<file path="src/rtl/rf_write_arbiter_pkg.sv">
// Shared constants and helpers for the register-file write arbiter.
// Holds the default geometry, the register count and the register-0 (discard) address.
package rf_write_arbiter_pkg;

    localparam int NREQ_DEF  = 3;
    localparam int AW_DEF    = 3;
    localparam int DW_DEF    = 20;
    localparam int NREG_DEF  = 1 << AW_DEF;
    localparam int REG0_ADDR = 0;
    localparam logic [7:0] DROP_MAX = 8'hFF;

    function automatic logic [7:0] sat_inc(input logic [7:0] v);
        return (v == DROP_MAX) ? v : v + 8'd1;
    endfunction

endpackage

</file>
<file path="src/rtl/rf_write_arbiter_if.sv">
// Requester-side and register-file-side signals of the write arbiter.
// slave = arbiter view, master = requesters / register-file view.
interface rf_write_arbiter_if
    import rf_write_arbiter_pkg::*;
#(
    parameter int NREQ = NREQ_DEF,
    parameter int AW   = AW_DEF,
    parameter int DW   = DW_DEF
);
    logic [NREQ-1:0]    req_valid;
    logic [NREQ*AW-1:0] req_addr;
    logic [NREQ*DW-1:0] req_data;
    logic [NREQ-1:0]    req_ready;
    logic               stall;
    logic               we3;
    logic [AW-1:0]      a3;
    logic [DW-1:0]      wd3;
    logic [1:0]         grant_id;
    logic [(1<<AW)-1:0] busy;
    logic [7:0]         drop_cnt;

    modport slave (
        input  req_valid, req_addr, req_data, stall,
        output req_ready, we3, a3, wd3, grant_id, busy, drop_cnt
    );

    modport master (
        output req_valid, req_addr, req_data, stall,
        input  req_ready, we3, a3, wd3, grant_id, busy, drop_cnt
    );
endinterface

</file>
<file path="src/rtl/rf_write_arbiter_rr_grant.sv">
// Combinational round-robin grant: first valid request at or after the pointer,
// wrapping modulo NREQ; returns a one-hot grant and its index.
module rr_grant #(
    parameter int NREQ = 3
) (
    input  logic [NREQ-1:0] i_req,
    input  logic [1:0]      i_ptr,
    output logic [NREQ-1:0] o_grant,
    output logic [1:0]      o_idx
);
    logic       w_found;
    logic [1:0] w_cand;

    // NOTE: every output of a combinational block gets a default first so no path leaves it unassigned (no latch).
    always_comb begin
        o_grant = '0;
        o_idx   = '0;
        w_found = 1'b0;
        w_cand  = '0;
        for (int k = 0; k < NREQ; k++) begin
            w_cand = 2'((int'(i_ptr) + k) % NREQ);
            if (!w_found && i_req[w_cand]) begin
                w_found          = 1'b1;
                o_grant[w_cand]  = 1'b1;
                o_idx            = w_cand;
            end
        end
    end

endmodule

</file>
<file path="src/rtl/rf_write_arbiter.sv">
// Round-robin arbiter for the single register-file write port, with a registered
// output stage, per-register pending-write tracking and a register-0 drop counter.
module rf_write_arbiter
    import rf_write_arbiter_pkg::*;
#(
    parameter int NREQ = NREQ_DEF,
    parameter int AW   = AW_DEF,
    parameter int DW   = DW_DEF
) (
    input  logic               clk,
    input  logic               rst,
    rf_write_arbiter_if.slave  bus
);
    logic [1:0]         r_ptr;
    logic               r_we3;
    logic [AW-1:0]      r_a3;
    logic [DW-1:0]      r_wd3;
    logic [1:0]         r_gid;
    logic [7:0]         r_drop;

    logic [NREQ-1:0]    w_grant;
    logic [NREQ-1:0]    w_ready;
    logic [1:0]         w_idx;
    logic [1:0]         w_ptr_nxt;
    logic               w_xfer;
    logic [AW-1:0]      w_addr;
    logic [DW-1:0]      w_data;
    logic               w_is_reg0;
    logic [(1<<AW)-1:0] w_busy;

    rr_grant #(.NREQ(NREQ)) u_rr_grant (
        .i_req   (bus.req_valid),
        .i_ptr   (r_ptr),
        .o_grant (w_grant),
        .o_idx   (w_idx)
    );

    // Grants are suppressed while the port is stalled and while reset is held.
    assign w_ready   = (rst && !bus.stall) ? w_grant : '0;
    assign w_xfer    = |w_ready;
    assign w_addr    = bus.req_addr[int'(w_idx)*AW +: AW];
    assign w_data    = bus.req_data[int'(w_idx)*DW +: DW];
    assign w_is_reg0 = (w_addr == AW'(REG0_ADDR));
    assign w_ptr_nxt = (int'(w_idx) == NREQ-1) ? 2'd0 : w_idx + 2'd1;

    // A register is pending from its accepting edge until the commit edge:
    // the current transfer plus whatever sits in the output stage.
    always_comb begin
        w_busy = '0;
        if (r_we3)
            w_busy[r_a3] = 1'b1;
        if (w_xfer && !w_is_reg0)
            w_busy[w_addr] = 1'b1;
    end

    // NOTE: sequential state uses non-blocking assignments so all registers update from pre-edge values.
    always_ff @(posedge clk or negedge rst) begin
        if (!rst) begin
            r_ptr  <= '0;
            r_we3  <= 1'b0;
            r_a3   <= '0;
            r_wd3  <= '0;
            r_gid  <= '0;
            r_drop <= '0;
        end else if (w_xfer) begin
            r_ptr <= w_ptr_nxt;
            r_we3 <= !w_is_reg0;
            if (w_is_reg0) begin
                r_drop <= sat_inc(r_drop);
            end else begin
                r_a3  <= w_addr;
                r_wd3 <= w_data;
                r_gid <= w_idx;
            end
        end else begin
            r_we3 <= 1'b0;
        end
    end

    assign bus.req_ready = w_ready;
    assign bus.we3       = r_we3;
    assign bus.a3        = r_a3;
    assign bus.wd3       = r_wd3;
    assign bus.grant_id  = r_gid;
    assign bus.busy      = w_busy;
    assign bus.drop_cnt  = r_drop;

endmodule

</file>
<file path="src/flat_wrapper.sv">
// flat-port wrapper written by rule: the top's interface ports become plain ports
module rf_write_arbiter_flat import rf_write_arbiter_pkg::*;
#(
    parameter int NREQ = NREQ_DEF,
    parameter int AW   = AW_DEF,
    parameter int DW   = DW_DEF
)
  (clk, rst, bus_req_valid, bus_req_addr, bus_req_data, bus_stall, bus_req_ready, bus_we3, bus_a3, bus_wd3, bus_grant_id, bus_busy, bus_drop_cnt);
  rf_write_arbiter_if #(.NREQ(NREQ), .AW(AW), .DW(DW)) bus_i ();
  input  logic clk;
  input  logic rst;
  input wire logic [$bits(bus_i.req_valid)-1:0] bus_req_valid;
  input wire logic [$bits(bus_i.req_addr)-1:0] bus_req_addr;
  input wire logic [$bits(bus_i.req_data)-1:0] bus_req_data;
  input wire logic [$bits(bus_i.stall)-1:0] bus_stall;
  output wire logic [$bits(bus_i.req_ready)-1:0] bus_req_ready;
  output wire logic [$bits(bus_i.we3)-1:0] bus_we3;
  output wire logic [$bits(bus_i.a3)-1:0] bus_a3;
  output wire logic [$bits(bus_i.wd3)-1:0] bus_wd3;
  output wire logic [$bits(bus_i.grant_id)-1:0] bus_grant_id;
  output wire logic [$bits(bus_i.busy)-1:0] bus_busy;
  output wire logic [$bits(bus_i.drop_cnt)-1:0] bus_drop_cnt;
  assign bus_i.req_valid = bus_req_valid;
  assign bus_i.req_addr = bus_req_addr;
  assign bus_i.req_data = bus_req_data;
  assign bus_i.stall = bus_stall;
  assign bus_req_ready = bus_i.req_ready;
  assign bus_we3 = bus_i.we3;
  assign bus_a3 = bus_i.a3;
  assign bus_wd3 = bus_i.wd3;
  assign bus_grant_id = bus_i.grant_id;
  assign bus_busy = bus_i.busy;
  assign bus_drop_cnt = bus_i.drop_cnt;
  rf_write_arbiter #(.NREQ(NREQ), .AW(AW), .DW(DW)) u_core (.clk(clk), .rst(rst), .bus(bus_i));
endmodule
</file>
<file path="config.mk">
export PLATFORM = asap7
export DESIGN_NAME = rf_write_arbiter_flat
export DESIGN_NICKNAME = d
export VERILOG_FILES = /design/src/rtl/rf_write_arbiter_pkg.sv /design/src/rtl/rf_write_arbiter_if.sv /design/src/rtl/rf_write_arbiter_rr_grant.sv /design/src/rtl/rf_write_arbiter.sv /design/src/flat_wrapper.sv
export SDC_FILE = /design/constraint.sdc
export NUM_CORES = 1
export LEC_CHECK = 0
export BUFFER_PORTS_ARGS = -buffer_cell BUFx2_ASAP7_75t_R
export CORE_AREA = 1.2 1.2 10 11.9
export CORNER = WC
export CTS_CLUSTER_SIZE = 40
export DETAILED_ROUTE_END_ITERATION = 10
export DIE_AREA = 0 0 11.2 13.1
export PLACE_DENSITY = 0.67
export SLEW_MARGIN = 10
export SYNTH_ARGS = -nofsm -noshare
export SYNTH_HDL_FRONTEND = slang
export SYNTH_SLANG_ARGS = --single-unit
</file>
<file path="constraint.sdc">
# times in ps, capacitances in fF
create_clock -name clk -period 710 [get_ports clk]
set_clock_uncertainty 15 [all_clocks]
set_input_delay 106.5 -clock clk [delete_from_list [all_inputs] [get_ports clk]]
set_output_delay 106.5 -clock clk [all_outputs]
set_load 2 [all_outputs]
</file>
# After elaboration in Yosys (flattened, before gate mapping)
# Cells that the tools add are included.
# Widths: inputs -> output; s select.
[word_totals]
output_inout_bits = 45
word_cells = 80
input_bits = 75
ff_bits = 36
[classes]
eq_ne = 2
div_mod_pow = 3
bitwise_logic = 5
magnitude_cmp = 10
mul = 2
n_reduce_logical = 17
shift = 2
n_addsub = 4
n_mux = 29
[op_table]
columns = ["operator", "count"]
rows = [
  ["$mod 32x3->32 const B", 2],
  ["$shiftx 60x32->20", 1],
  ["$mod 3x3->32 const B", 1],
  ["$shiftx 9x32->3", 1],
  ["$mux 8", 2],
  ["$mux 3", 4],
  ["$mux 1", 11],
  ["$logic_and 1x1->1", 9],
  ["$lt 2x3->1 const B", 3],
  ["$add 8x1->8 const B", 1],
  ["$eq 8x8->1 const B", 1],
  ["$lt 3x4->1 const B", 2],
  ["$mux 2", 4],
  ["$or 8x8->8", 1],
  ["$bmux 1 s2", 3],
  ["$demux 1 s2", 3],
  ["$demux 1 s3", 2],
  ["$ge 2x1->1 const B", 3],
  ["$ge 3x1->1 const B", 2],
  ["$or 3x3->3", 2],
  ["$mul 2x3->5 const B", 1],
  ["$logic_not 1->1", 4],
  ["$mul 2x2->4 const B", 1],
  ["$add 2x1->3 const B", 1],
  ["other kinds (8)", 9],
]

# Longest topological paths before layout
# Gate-level depths: netlist of run 1.
[depth]
word_depth = 18
ltp_mapped = 11
ltp_nobuf = 9

# Hierarchy
# A second synthesis of run 1 with hierarchy kept.
[unflattened]
cells_unflattened = 296
area_unflattened_um2 = 40.416
[modules_own_cells]
columns = ["mod", "area_per_inst_um2", "seq_area_each_um2", "instances", "cells_per_inst"]
rows = [
  ["rf_write_arbiter", 39.104, 13.647, 1, 282],
  ["rr_grant", 1.312, 0.000, 1, 14],
]

# Least setup slack after synthesis of run 1
# No wires, ideal clock.
[synth_path]
kind = "register to register"
startpoint = "register u_core.r_ptr[0]"
endpoint = "register u_core.r_wd3[10] (netlist: u_core.bus.wd3[10])"
t_arrival_ps = 550.1
setup_time_ps = 12.0
synth_period_minus_slack_ps = 577.1
setup_slack_ps = 132.9
stages_incl_launch_ff = 11
path_buffers = 1
required_ps = 683.0
cell_sequence = "DFFASRHQNx1 > INVx1 > OA22x2 > AOI21x1 > OAI21x1 > AND2x2 > AO21x2 > INVx4 > BUFx6f > OA211x2 > AO21x2"
[synth_between]
elab_chain_cells = 15
elab_cells_between_ends = 49
classes_between = "add/sub: 2; mul: 2; div: 3; order compare: 6; shift: 2; mux: 21; bitwise: 3; reduce/logical: 10"
[synth_rtl]
columns = ["element", "line", "rtl"]
rows = [
  ["start: declaration", "rf_write_arbiter.sv:14", "logic [1:0] r_ptr;"],
  ["start signal: assignment", "rf_write_arbiter.sv:66", "r_ptr <= w_ptr_nxt;"],
  ["parallel branches: the longest is 15 deep, another holds $mod 32x3->32", "n/a", ""],
  ["end signal: assignment", "rf_write_arbiter.sv:72", "r_wd3 <= w_data;"],
  ["end: declaration", "rf_write_arbiter.sv:17", "logic [DW-1:0] r_wd3;"],
]
# Parallel ways; which one is timed is not known. The select of a mux whose other input is x is not followed.
# A chain may end at the register's enable or synchronous reset.

# Worst setup path in the final report of run 1
[layout_path]
startpoint = "register u_core.r_ptr[0]"
endpoint = "output port bus_busy[3]"
[layout_between]
elab_chain_cells = 18
elab_cells_between_ends = 54
classes_between = "add/sub: 2; mul: 1; div: 3; order compare: 8; shift: 1; mux: 24; bitwise: 3; reduce/logical: 12"
[layout_rtl]
columns = ["element", "line", "rtl"]
rows = [
  ["parallel branches: the longest is 17 deep, another holds $mod 32x3->32", "n/a", ""],
  ["$mux 8 (*)", "rf_write_arbiter.sv:52", "if (w_xfer && !w_is_reg0)"],
  ["end: declaration", "flat_wrapper.sv:21", "output wire logic [$bits(bus_i.busy)-1:0] bus_busy;"],
]
# Mark *: on every way between the ends. The select of a mux whose other input is x is not followed.

==> impl_results.md, run 1 <==
* Initial DRC Count at 26
* Pin count of the biggest net entering global routing at 33
* FF-to-FF End: u_core.bus.wd3[6]
* First-pass GRT wire length at between 1 and 1.5 mm
* Drt pass-1 iters at 3
* Post-DRT Antenna Nets at 0
* Synthesized area per cell at 0.128 µm²
* Final net count at between 500 and 600
* Sink Count at 36
* Worst R2R Path Depth at 8
* DRC errors left at 0
* NetSw at 71.8 µW
* Total Neg Setup Slack at 0 ps
* Global route overflow at 0
* Leading cell type in the layout, fill and taps excluded: BUFx2
* Via count at 3142
* Post-CTS Setup Inserts at 0
* Number of diodes at 0
* CTS tree: done
* Seq/Total Area, Yosys at 37.9%
* Synth warn at 1
* Die X at roughly 11 µm
* Slew at the pin closest to its max-slew limit at 217 ps
* Vias in the first global route at 3160
* Critical path launch point type: register
* Switch share at 36.6%
* Outcome: complete, no violations
* H-tree Lvls at 2
* Worst hold-check path type: in -> async
* Power Internal at 124 µW
* DR vias/cell at ~6.2
* Most frequent cells in the layout: BUFx2 (132), AND2x2 (49), INVx1 (42)
* Clock slew at reported path FFs at 50 ps
* Starting density of the core at 39.1%
* DP Wirelength at 740 µm
* Peak supply drop at around 1.3 mV
* Largest area contributor in the netlist: DFFASRHQNx1
* Non-filler cells in the finished layout at around 500
* Clock Root Buffer: BUFx2
* # rows at 39
* RSZ-0062 raised after global routing: false
* Core area at 92.1 µm²
* Routability Congestion at 0.523
* Clock share of power at a little over an eighth
* Yosys top cell area share at 37.9%
* Flop-to-flop setup slack at 96 ps
* Share of layout cells above drive strength 1 at 56.4%
* Final Hold Fails at 0
* Crit Path Max Fanout at 7
* WP data arrival at between 500 and 600 ps
* Post-DR wirelength/cell at about 1.8 µm
* Setup CP Type: reg -> out
* P&R area growth vs syn at 32.6%
* Post-Syn Area at 36.0 µm²
* CTS Buf Count at 5
* Die area at roughly 150 µm²
* Cells after Synth at 282
* Clock Latency Late Sink at 79 ps
* Placed cells at 498
* GRT Total Usage at 7.66%
* Max_cap viols at 0
* Seq cells post-synth at 36
* I/O pins at 120
* Yosys cell types at 30
* Pleak at roughly 0.5 µW
* Final period util at 96.0%
* Final wirelength at around 930 µm
* Worst Setup End Kind: output port
* Combinational power share at 49.9%
* Top post-synthesis cells by area: DFFASRHQNx1 (38%), AND2x2 (12%), OA211x2 (7.8%), AO21x2 (5.4%), OR3x1 (5.3%)
* Min cycle time layout at 682 ps
* Port Buffer Count at roughly 120
* # setup viols final at 0
* Final slew viol count at 0
* Die Y at 13.1 µm
* R2r startpoint: u_core.r_ptr[0]
* Max-slew headroom at 32.3%
* CTS Buffer Depth at 2
* Power per Cell Area at 4110 mW/mm²
* Reg power frac at 36.7%
* Worst Path Required at 589 ps
* Max Fclk at between 1 and 1.5 GHz
## worst max-delay path, cell delays in order (launching register included)
cell,delay (ps)
DFFASRHQNx1,134
AO21x2,65
AO221x1,52
AO22x1,49
OAI21x1,33
INVx1,28
AND2x2,38
AO32x1,46
BUFx2,35
## cell families after synthesis
kind of cell           after synthesis  synth area share [%]
XOR/XNOR                             6                  2.67
other                                1                 0.121
flip-flops                          36                  37.9
AO/OA/AOI/OAI                       81                  25.9
buffers and inverters               65                  10.7
AND/OR/NAND/NOR                     93                  22.8
## stage by stage
stage | total power, µW | worst slack (ps) | instance area (µm²) | hold WS [ps] | util (%)
3_5_place_dp | 172 | 96.5 | 47.0 | 89.0 | 51.0
6_report | 196 | 28.4 | 47.8 | 24.0 | 51.9
5_1_grt | 205 | 0.670 | 47.8 | 15.3 | 51.9
4_1_cts | 198 | 24.5 | 47.8 | 21.4 | 51.9
2_1_floorplan | 142 | 133 | 37.6 | 63.3 | -
3_3_place_gp | 171 | 104 | 47.0 | 87.4 | 51.0
## synth_stat cells
master / instances
AO211x2: 3
OA21x2: 2
AO221x1: 2
AND4x1: 2
AND2x2: 49
NAND2x1: 2
OR4x1: 1
BUFx12f: 1
BUFx6f: 2
DFFASRHQNx1: 36
AO21x2: 19
AND3x1: 8
OA211x2: 24
NOR2x1: 5
INVx4: 1
OR2x2: 3
BUFx2: 18
INVx1: 42
AOI221x1: 1
AO21x1: 13
XNOR2x2: 6
AO22x1: 2
OAI21x1: 4
OR3x1: 22
AO32x1: 7
OA22x2: 1
AOI21x1: 3
AND5x1: 1
INVx2: 1
TIEHIx1: 1
## sequential cells by signal (all words and copies together) (netlist names)
| register | count |
|---|---|
| u_core.r_ptr | 2 |
| u_core.bus.we3 | 1 |
| u_core.bus.a3 | 3 |
| u_core.bus.wd3 | 20 |
| u_core.bus.grant_id | 2 |
| u_core.bus.drop_cnt | 8 |
## worst max path at each step
stage / startpoint / endpoint / cells past startpoint
after floorplan: u_core.r_ptr[0] / u_core.bus.wd3[10] / 10
after global placement: bus_req_valid[0] / u_core.bus.wd3[14] / 9
after detailed placement: bus_req_valid[0] / u_core.bus.wd3[13] / 9
after CTS: u_core.r_ptr[0] / bus_busy[3] / 8
after global routing: u_core.r_ptr[0] / bus_busy[3] / 8
final: u_core.r_ptr[0] / bus_busy[3] / 8
## area by class of cell
type	count	area (µm²)
Fill cell	572	44.4
Multi-Input combinational cell	180	18.5
Sequential cell	36	13.6
Timing Repair Buffer	125	9.11
Tap cell	78	2.27
Inverter	44	1.98
Tie cell	36	1.57
Clock buffer	8	0.685
## power by group through the flow
stage               sequential, µW  combinational, µW  clock, µW
finish                        72.0               97.9       26.3
global route                  73.0                104       28.4
CTS                           72.0               99.0       26.8
detailed placement            73.4               98.7          0
global placement              73.0               97.6          0
floorplan                     71.9               70.5          0
## timing repair
| action | 4_1_cts | 5_1_grt |
|---|---|---|
| hold buffers | 1 | 0 |
| endpoints found under the hold margin | 4 | 0 |
| resized for setup | 0 | 0 |
## per-layer routing
layer / global-route usage [%] / wire length, µm
M2: 15.2 / 325
M3: 16.1 / 445
M4: 2.98 / 91
M5: 3.10 / 64
M6: 0 / 0
M7: 0 / 0
Note: power is estimated with default switching activity, not from simulation.
==> run 2, diff against run 1 <==
ABC_AREA = 1   (was default)
CORE_AREA = 1 1 11.8 12   (was 1.2 1.2 10 11.9)
DIE_AREA = 0 0 12.8 13   (was 0 0 11.2 13.1)
PLACE_DENSITY = 0.64   (was 0.67)
==> impl_results.md, run 2 <==
* Outcome: finished with violations (was complete, no violations)
* Violated checks: negative setup slack
* M4 wire length at 85 µm (was 91 µm)
* H-tree Lvls at 2 (unchanged)
* Post-DR wirelength/cell at 1.78 µm (was 1.83 µm)
* Total Neg Setup Slack at -33.9 ps (was 0 ps)
* DRC errors left at 0 (unchanged)
* Pleak at 0.629 µW (was 0.499 µW)
* WP data arrival at 597 ps (was 560 ps)
* Filler instances at 669 (was 572)
* Routability Congestion at 0.524 (was 0.523)
* Crit path depth at 13 (was 8)
* Critical path's top delay family: buffers and inverters (was compound AO/OA/AOI/OAI gates)
* CTS tree: done (unchanged)
* Final net count at 617 (was 503)
* Final Hold Fails at 0 (unchanged)
* CTS Buffer Depth at 2 (unchanged)
* Clock Root Buffer: BUFx4 (was BUFx2)
* Post-Syn Area at 45.4 µm² (was 36.0 µm²)
* First-pass GRT wire length at 1.76 mm (was 1.43 mm)
* DP Wirelength at 877 µm (was 740 µm)
* Die X at 12.8 µm (was 11.2 µm)
* Global route overflow at 0 (unchanged)
* Non-filler cells in the finished layout at 622 (was 507)
* Register area at 13.6 µm² (unchanged)
* Cells after Synth at 360 (was 282)
* Max Fclk at 1.39 GHz (was 1.47 GHz)
* Worst Setup End Kind: output port (unchanged)
* Largest area contributor in the netlist: DFFASRHQNx1 (unchanged)
* Final wirelength at 1.11 mm (was 927 µm)
* Fin util at 52.2% (was 51.9%)
* Placed cells at 586 (was 498)
* Number of diodes at 0 (unchanged)
* Peak supply drop at 3.03 mV (was 1.28 mV)
* # setup viols final at 6 (was 0)
* Primary FF master, synth: DFFASRHQNx1 (unchanged)
* Worst Path Required at 589 ps (about the same)
* CP cell instances: BUFx3, INVx6, NAND2x2, INVx2, OR5x1, NAND2x2, INVx3, BUFx3, NOR2x1, AOI21x1, BUFx3, OAI21x1, BUFx3 (was AO21x2, AO221x1, AO22x1, OAI21x1, INVx1, AND2x2, AO32x1, BUFx2)
* Final slew viol count at 0 (unchanged)
* Crit Path Max Fanout at 7 (unchanged)
* Via count at 3752 (was 3142)
* Synth warn at 1 (unchanged)
* Clock slew at reported path FFs at 33 ps (was 50 ps)
* Yosys top cell area share at 30.1% (was 37.9%)
* Worst R2R Path Depth at 16 (was 8)
* Post-DRT Antenna Nets at 0 (unchanged)
* M3 WL at 555 µm (was 445 µm)
* Die area at 166 µm² (was 147 µm²)
* Core area at 116 µm² (was 92.1 µm²)
* Clock Latency Late Sink at 79 ps (about the same)
* Min cycle time layout at 718 ps (was 682 ps)
* Most frequent cell after synthesis: NAND2x1 (was AND2x2)
* Power per Cell Area at 7040 mW/mm² (was 4110 mW/mm²)
* Top Layer Used: M5
* CTS Buf Count at 5 (unchanged)
* Seq/Total Area, Yosys at 30.1% (was 37.9%)
* Seq cells post-synth at 36 (unchanged)
* Slowest Stage Delay on Critical Path at 94 ps (was 134 ps)
* Worst hold-check path type: in -> async (unchanged)
* GRT Total Usage at 8.18% (was 7.66%)
* CP max stage cell: DFFASRHQNx1 (unchanged)
* Number of buffers and inverters on the critical path at 7 (was 2)
* Top post-synthesis cells by area: DFFASRHQNx1 (30%), NAND2x1 (12%), OAI21x1 (12%), AO22x1 (5.8%), INVx1 (4.8%) (was DFFASRHQNx1 (38%), AND2x2 (12%), OA211x2 (7.8%), AO21x2 (5.4%), OR3x1 (5.3%))
* Async SR Flop Fraction at 100% (unchanged)
* # rows at 40 (was 39)
* Max-slew headroom at 26.9% (was 32.3%)
* Max_cap viols at 0 (unchanged)
* Hold slack at 23.2 ps (was 24.0 ps)
* Most frequent cells in the layout: BUFx2 (141), NAND2x1 (60), INVx1 (49) (was BUFx2 (132), AND2x2 (49), INVx1 (42))
* Share of layout cells above drive strength 1 at 40.0% (was 56.4%)
* Starting density of the core at 39.1% (about the same)
* PnR worst setup slack at -8.00 ps (was 28.4 ps)
* Pin count of the biggest net entering global routing at 35 (was 33)
* Port Buffer Count at 119 (unchanged)
* Die Y at 13 µm (was 13.1 µm)
* DR vias/cell at 6.03 (was 6.20)
* Drt pass-1 iters at 3 (unchanged)
* Multi-input gate area at 27.1 µm² (was 18.5 µm²)
* Max reg flops at 20 (unchanged)
* Final period util at 101% (was 96.0%)
* P&R area growth vs syn at 33.4% (was 32.6%)
* Overall power at 426 µW (was 196 µW)
* I/O pins at 120 (unchanged)
* Post-synth top cells: NAND2x1 (61), INVx1 (50), OAI21x1 (45) (was AND2x2 (49), INVx1 (42), DFFASRHQNx1 (36))
* Sink Count at 36 (unchanged)
* Critical path launch point type: register (unchanged)
* CP most frequent cell: BUFx3
* Setup CP Type: reg -> out (unchanged)
* Vias in the first global route at 3811 (was 3160)
* Initial DRC Count at 35 (was 26)
* Synthesized area per cell at 0.126 µm² (was 0.128 µm²)
* M2 WL at 406 µm (was 325 µm)
* Yosys cell types at 35 (was 30)
* RSZ-0062 raised after global routing: true (was false)
* Leading cell type in the layout, fill and taps excluded: BUFx2 (unchanged)
* Slew at the pin closest to its max-slew limit at 234 ps (was 217 ps)
-- run 2: repair_timing --
action | 4_1_cts | 5_1_grt
cloned | 1 | 0
endpoints found under the hold margin | 0 | 2
pin swaps | 12 | 9
setup endpoints to repair | 8 | 12
setup buffers | 18 | 9
hold buffers | 0 | 1
resized for setup | 17 | 6
-- run 2: cell type report --
type	instances	share of cell area, %
clock buffers	7	1.30
inverters	55	4.31
multi-input cells	247	44.7
flip-flops and latches	36	22.5
well taps	80	3.85
tie cells	36	2.60
repair buffers	161	20.7
-- run 2: path summary, 6_finish.rpt --
check / to / start / slack [ps]
min in group clk: u_core.bus.a3[0] / u_core.bus.a3[0] / 68
setup / recovery: bus_busy[2] / u_core.r_ptr[1] / -8
hold / removal: u_core.bus.wd3[10] / rst / 23
hold reg to reg: u_core.bus.a3[0] / u_core.bus.a3[0] / 68
max in group asynchronous: u_core.bus.wd3[11] / rst / 506
setup reg to reg: u_core.bus.drop_cnt[0] / u_core.r_ptr[0] / 19
-- run 2: kinds of logic (layout without fill, tap and decap cells) --
group | after synthesis | in the layout | share of synthesized area [%]
other | 1 | 36 | 0.0964
buffers and inverters | 77 | 223 | 10.8
DFF | 36 | 36 | 30.1
xor gates and xnor gates | 6 | 6 | 2.12
AOI/OAI and AO/OA | 129 | 129 | 32.2
and+or+nand+nor | 111 | 112 | 24.8
-- run 2: per-layer routing --
metal | track usage [%] | up-vias
M5 | 2.96 | 0
M2 | 17.0 | 1977
M6 | 0 | 0
M3 | 17.3 | 195
M4 | 2.63 | 69
M1 | - | 1511
M7 | 0 | -
-- run 2: where the power goes --
part           switching [µW]  internal (µW)
clock                    15.6           15.6
combinational             174            139
sequential               10.3           71.1
total                     200            226
-- run 2: stage by stage --
step                      setup slack, ps  instance area (µm²)
final                               -8.00                 60.5
after global routing                -34.9                 60.5
after CTS                           -14.1                 59.6
after detailed placement             15.8                 56.8
after global placement               25.5                 56.8
after floorplan                      82.2                 46.9
==> run 3, diff against run 2 <==
BUFFER_PORTS_ARGS = default   (was -buffer_cell BUFx2_ASAP7_75t_R)
DONT_BUFFER_PORTS = 1   (was default)
PLACE_DENSITY = 0.55   (was 0.64)
==> impl_results.md, run 3 (synthesis results as in run 2) <==
* Worst Setup End Kind: output port (unchanged)
* M2 WL at 390 µm (was 406 µm)
* Power Internal at 198 µW (was 226 µW)
* DP Wirelength at 832 µm (was 877 µm)
* Combinational power share at 71.2% (was 73.6%)
* Worst Path Required at 589 ps (about the same)
* H-tree Lvls at 2 (unchanged)
* Port Buffer Count at 0 (was 119)
* Routability Congestion at 0.530 (was 0.524)
* Switch share at 48.9% (was 46.9%)
* I/O pins at 120 (unchanged)
* Leading cell type in the layout, fill and taps excluded: NAND2x1 (was BUFx2)
* Sink Count at 36 (unchanged)
* Final slew viol count at 0 (unchanged)
* CP most frequent cell: NAND2x2 (was BUFx3)
* Die area at 166 µm² (unchanged)
* Outcome: complete, no violations (was finished with violations)
* P&R area growth vs syn at 11.7% (was 33.4%)
* Critical path launch point type: register (unchanged)
* # setup viols final at 0 (was 6)
* Worst hold-check path type: in -> async (unchanged)
* Die Y at 13 µm (unchanged)
* Final period util at 97.1% (was 101%)
* # rows at 40 (unchanged)
* Vias in the first global route at 3137 (was 3811)
* CTS Buf Count at 5 (unchanged)
* Via count at 3249 (was 3752)
* Final Hold Fails at 0 (unchanged)
* M4 wire length at 139 µm (was 85 µm)
* Placed Area at 48.0 µm² (was 56.8 µm²)
* Drt pass-1 iters at 2 (was 3)
* Number of diodes at 0 (unchanged)
* Die X at 12.8 µm (unchanged)
* First-pass GRT wire length at 1.63 mm (was 1.76 mm)
* CP cell instances: BUFx3, INVx6, NAND2x2, INVx2, OR5x1, NAND2x2, BUFx6f, AND2x2, AOI21x1, OR3x1, OAI21x1 (was BUFx3, INVx6, NAND2x2, INVx2, OR5x1, NAND2x2, INVx3, BUFx3, NOR2x1, AOI21x1, BUFx3, OAI21x1, BUFx3)
* Slowest Stage Delay on Critical Path at 92 ps (was 94 ps)
* Starting density of the core at 39.1% (unchanged)
* Fin util at 43.7% (was 52.2%)
* CTS Buffer Depth at 2 (unchanged)
* Clock share of power at 7.9% (was 7.3%)
* Pin count of the biggest net entering global routing at 37 (was 35)
* Max_cap viols at 0 (unchanged)
* PnR worst setup slack at 20.6 ps (was -8.00 ps)
* Pleak at 0.461 µW (was 0.629 µW)
* Max Fclk at 1.45 GHz (was 1.39 GHz)
* Power per Cell Area at 7670 mW/mm² (was 7040 mW/mm²)
* DRC errors left at 0 (unchanged)
* Final wirelength at 1.07 mm (was 1.11 mm)
* Setup WS pre-CTS at 24.2 ps (was 15.8 ps)
* Slew at the pin closest to its max-slew limit at 209 ps (was 234 ps)
* CP max stage cell: DFFASRHQNx1 (unchanged)
* Post-DR wirelength/cell at 2.18 µm (was 1.78 µm)
* Peak supply drop at 2.32 mV (was 3.03 mV)
* NetSw at 190 µW (was 200 µW)
* Max-slew headroom at 34.8% (was 26.9%)
* GRT Total Usage at 7.78% (was 8.18%)
* Final net count at 488 (was 617)
* CTS tree: done (unchanged)
* Layout Cell Area excl Fill at 50.7 µm² (was 60.5 µm²)
* Clock slew at reported path FFs at 32 ps (was 33 ps)
* Global route overflow at 0 (unchanged)
* Post-DRT Antenna Nets at 0 (unchanged)
* Reg power frac at 20.9% (was 19.1%)
* Clock Root Buffer: BUFx4 (unchanged)
* Most frequent cells in the layout: NAND2x1 (61), INVx1 (49), OAI21x1 (45) (was BUFx2 (141), NAND2x1 (60), INVx1 (49))
* Clock Latency Late Sink at 78 ps (was 79 ps)
* Crit Path Max Fanout at 7 (unchanged)
* Share of layout cells above drive strength 1 at 21.1% (was 40.0%)
* Min cycle time layout at 689 ps (was 718 ps)
* Core area at 116 µm² (unchanged)
* Max reg flops at 20 (unchanged)
* M3 WL at 469 µm (was 555 µm)
* Setup CP Type: reg -> out (unchanged)
* DR vias/cell at 6.59 (was 6.03)
* Initial DRC Count at 28 (was 35)
* WP data arrival at 568 ps (was 597 ps)
==> run 3: cell count changes in the layout (fill, tap and decap cells not counted), sizes merged <==
cell   change
NAND2      -1
BUF      -128
==> run 3: power groups by stage <==
stage                     Combinational [µW]  Sequential, µW  Clock (µW)
after floorplan                          235            82.0           0
after global placement                   250            82.7           0
after detailed placement                 252            83.1           0
after CTS                                266            81.1        31.7
after global routing                     293            82.1        33.0
final                                    277            81.1        30.6
==> run 3: critical path, delay by kind of cell, from the launching register on <==
family,cells,cell delay (ps)
simple gates,5,228
buf+inv,4,110
flops,1,92
compound gates,2,56
==> run 3: area by class of cell <==
class / instances / area [µm²]
clock buffers: 7 / 0.787
fillers: 621 / 65.4
inverters: 55 / 2.61
multi-input cells: 246 / 26.8
flip-flops and latches: 36 / 13.6
well taps: 80 / 2.33
tie cells: 36 / 1.57
repair buffers: 33 / 2.92
==> run 3: metrics by stage <==
step,setup TNS (ps),power (µW),hold slack [ps],std cells
6_report,0,388,7.86,493
4_1_cts,0,379,8.91,483
3_3_place_gp,0,332,64.8,466
3_5_place_dp,0,335,64.9,466
2_1_floorplan,0,317,63.3,395
5_1_grt,-3.13,408,8.97,493
==> run 3: worst paths after layout <==
path / startpoint / endpoint / slack, ps / cells past startpoint
worst max-delay path: u_core.r_ptr[1] / bus_busy[4] / 21 / 11
max in group asynchronous: rst / u_core.bus.a3[0] / 637 / 1
worst min register to register: u_core.bus.a3[0] / u_core.bus.a3[0] / 69 / 1
min in group clk: bus_req_data[53] / u_core.bus.wd3[13] / 45 / 3
worst min-delay path: rst / u_core.bus.wd3[8] / 8 / 1
worst max register to register: u_core.r_ptr[1] / u_core.bus.wd3[14] / 40 / 14
==> run 3: what timing repair did <==
item,in CTS,in global routing
hold endpoints to repair,36,0
pin swaps,3,3
hold buffers,1,0
setup buffers,9,10
setup endpoints to repair,8,7
==> run 3: metal layers <==
| metal | share of wire, % | track usage, % | vias to the layer above |
|---|---|---|---|
| M4 | 13 | 4.40 | 71 |
| M7 | 0 | 0 | - |
| M3 | 44 | 14.4 | 198 |
| M2 | 36 | 16.4 | 1727 |
| M6 | 0 | 0 | 0 |
| M5 | 6.8 | 3.34 | 0 |
| M1 | - | - | 1253 |
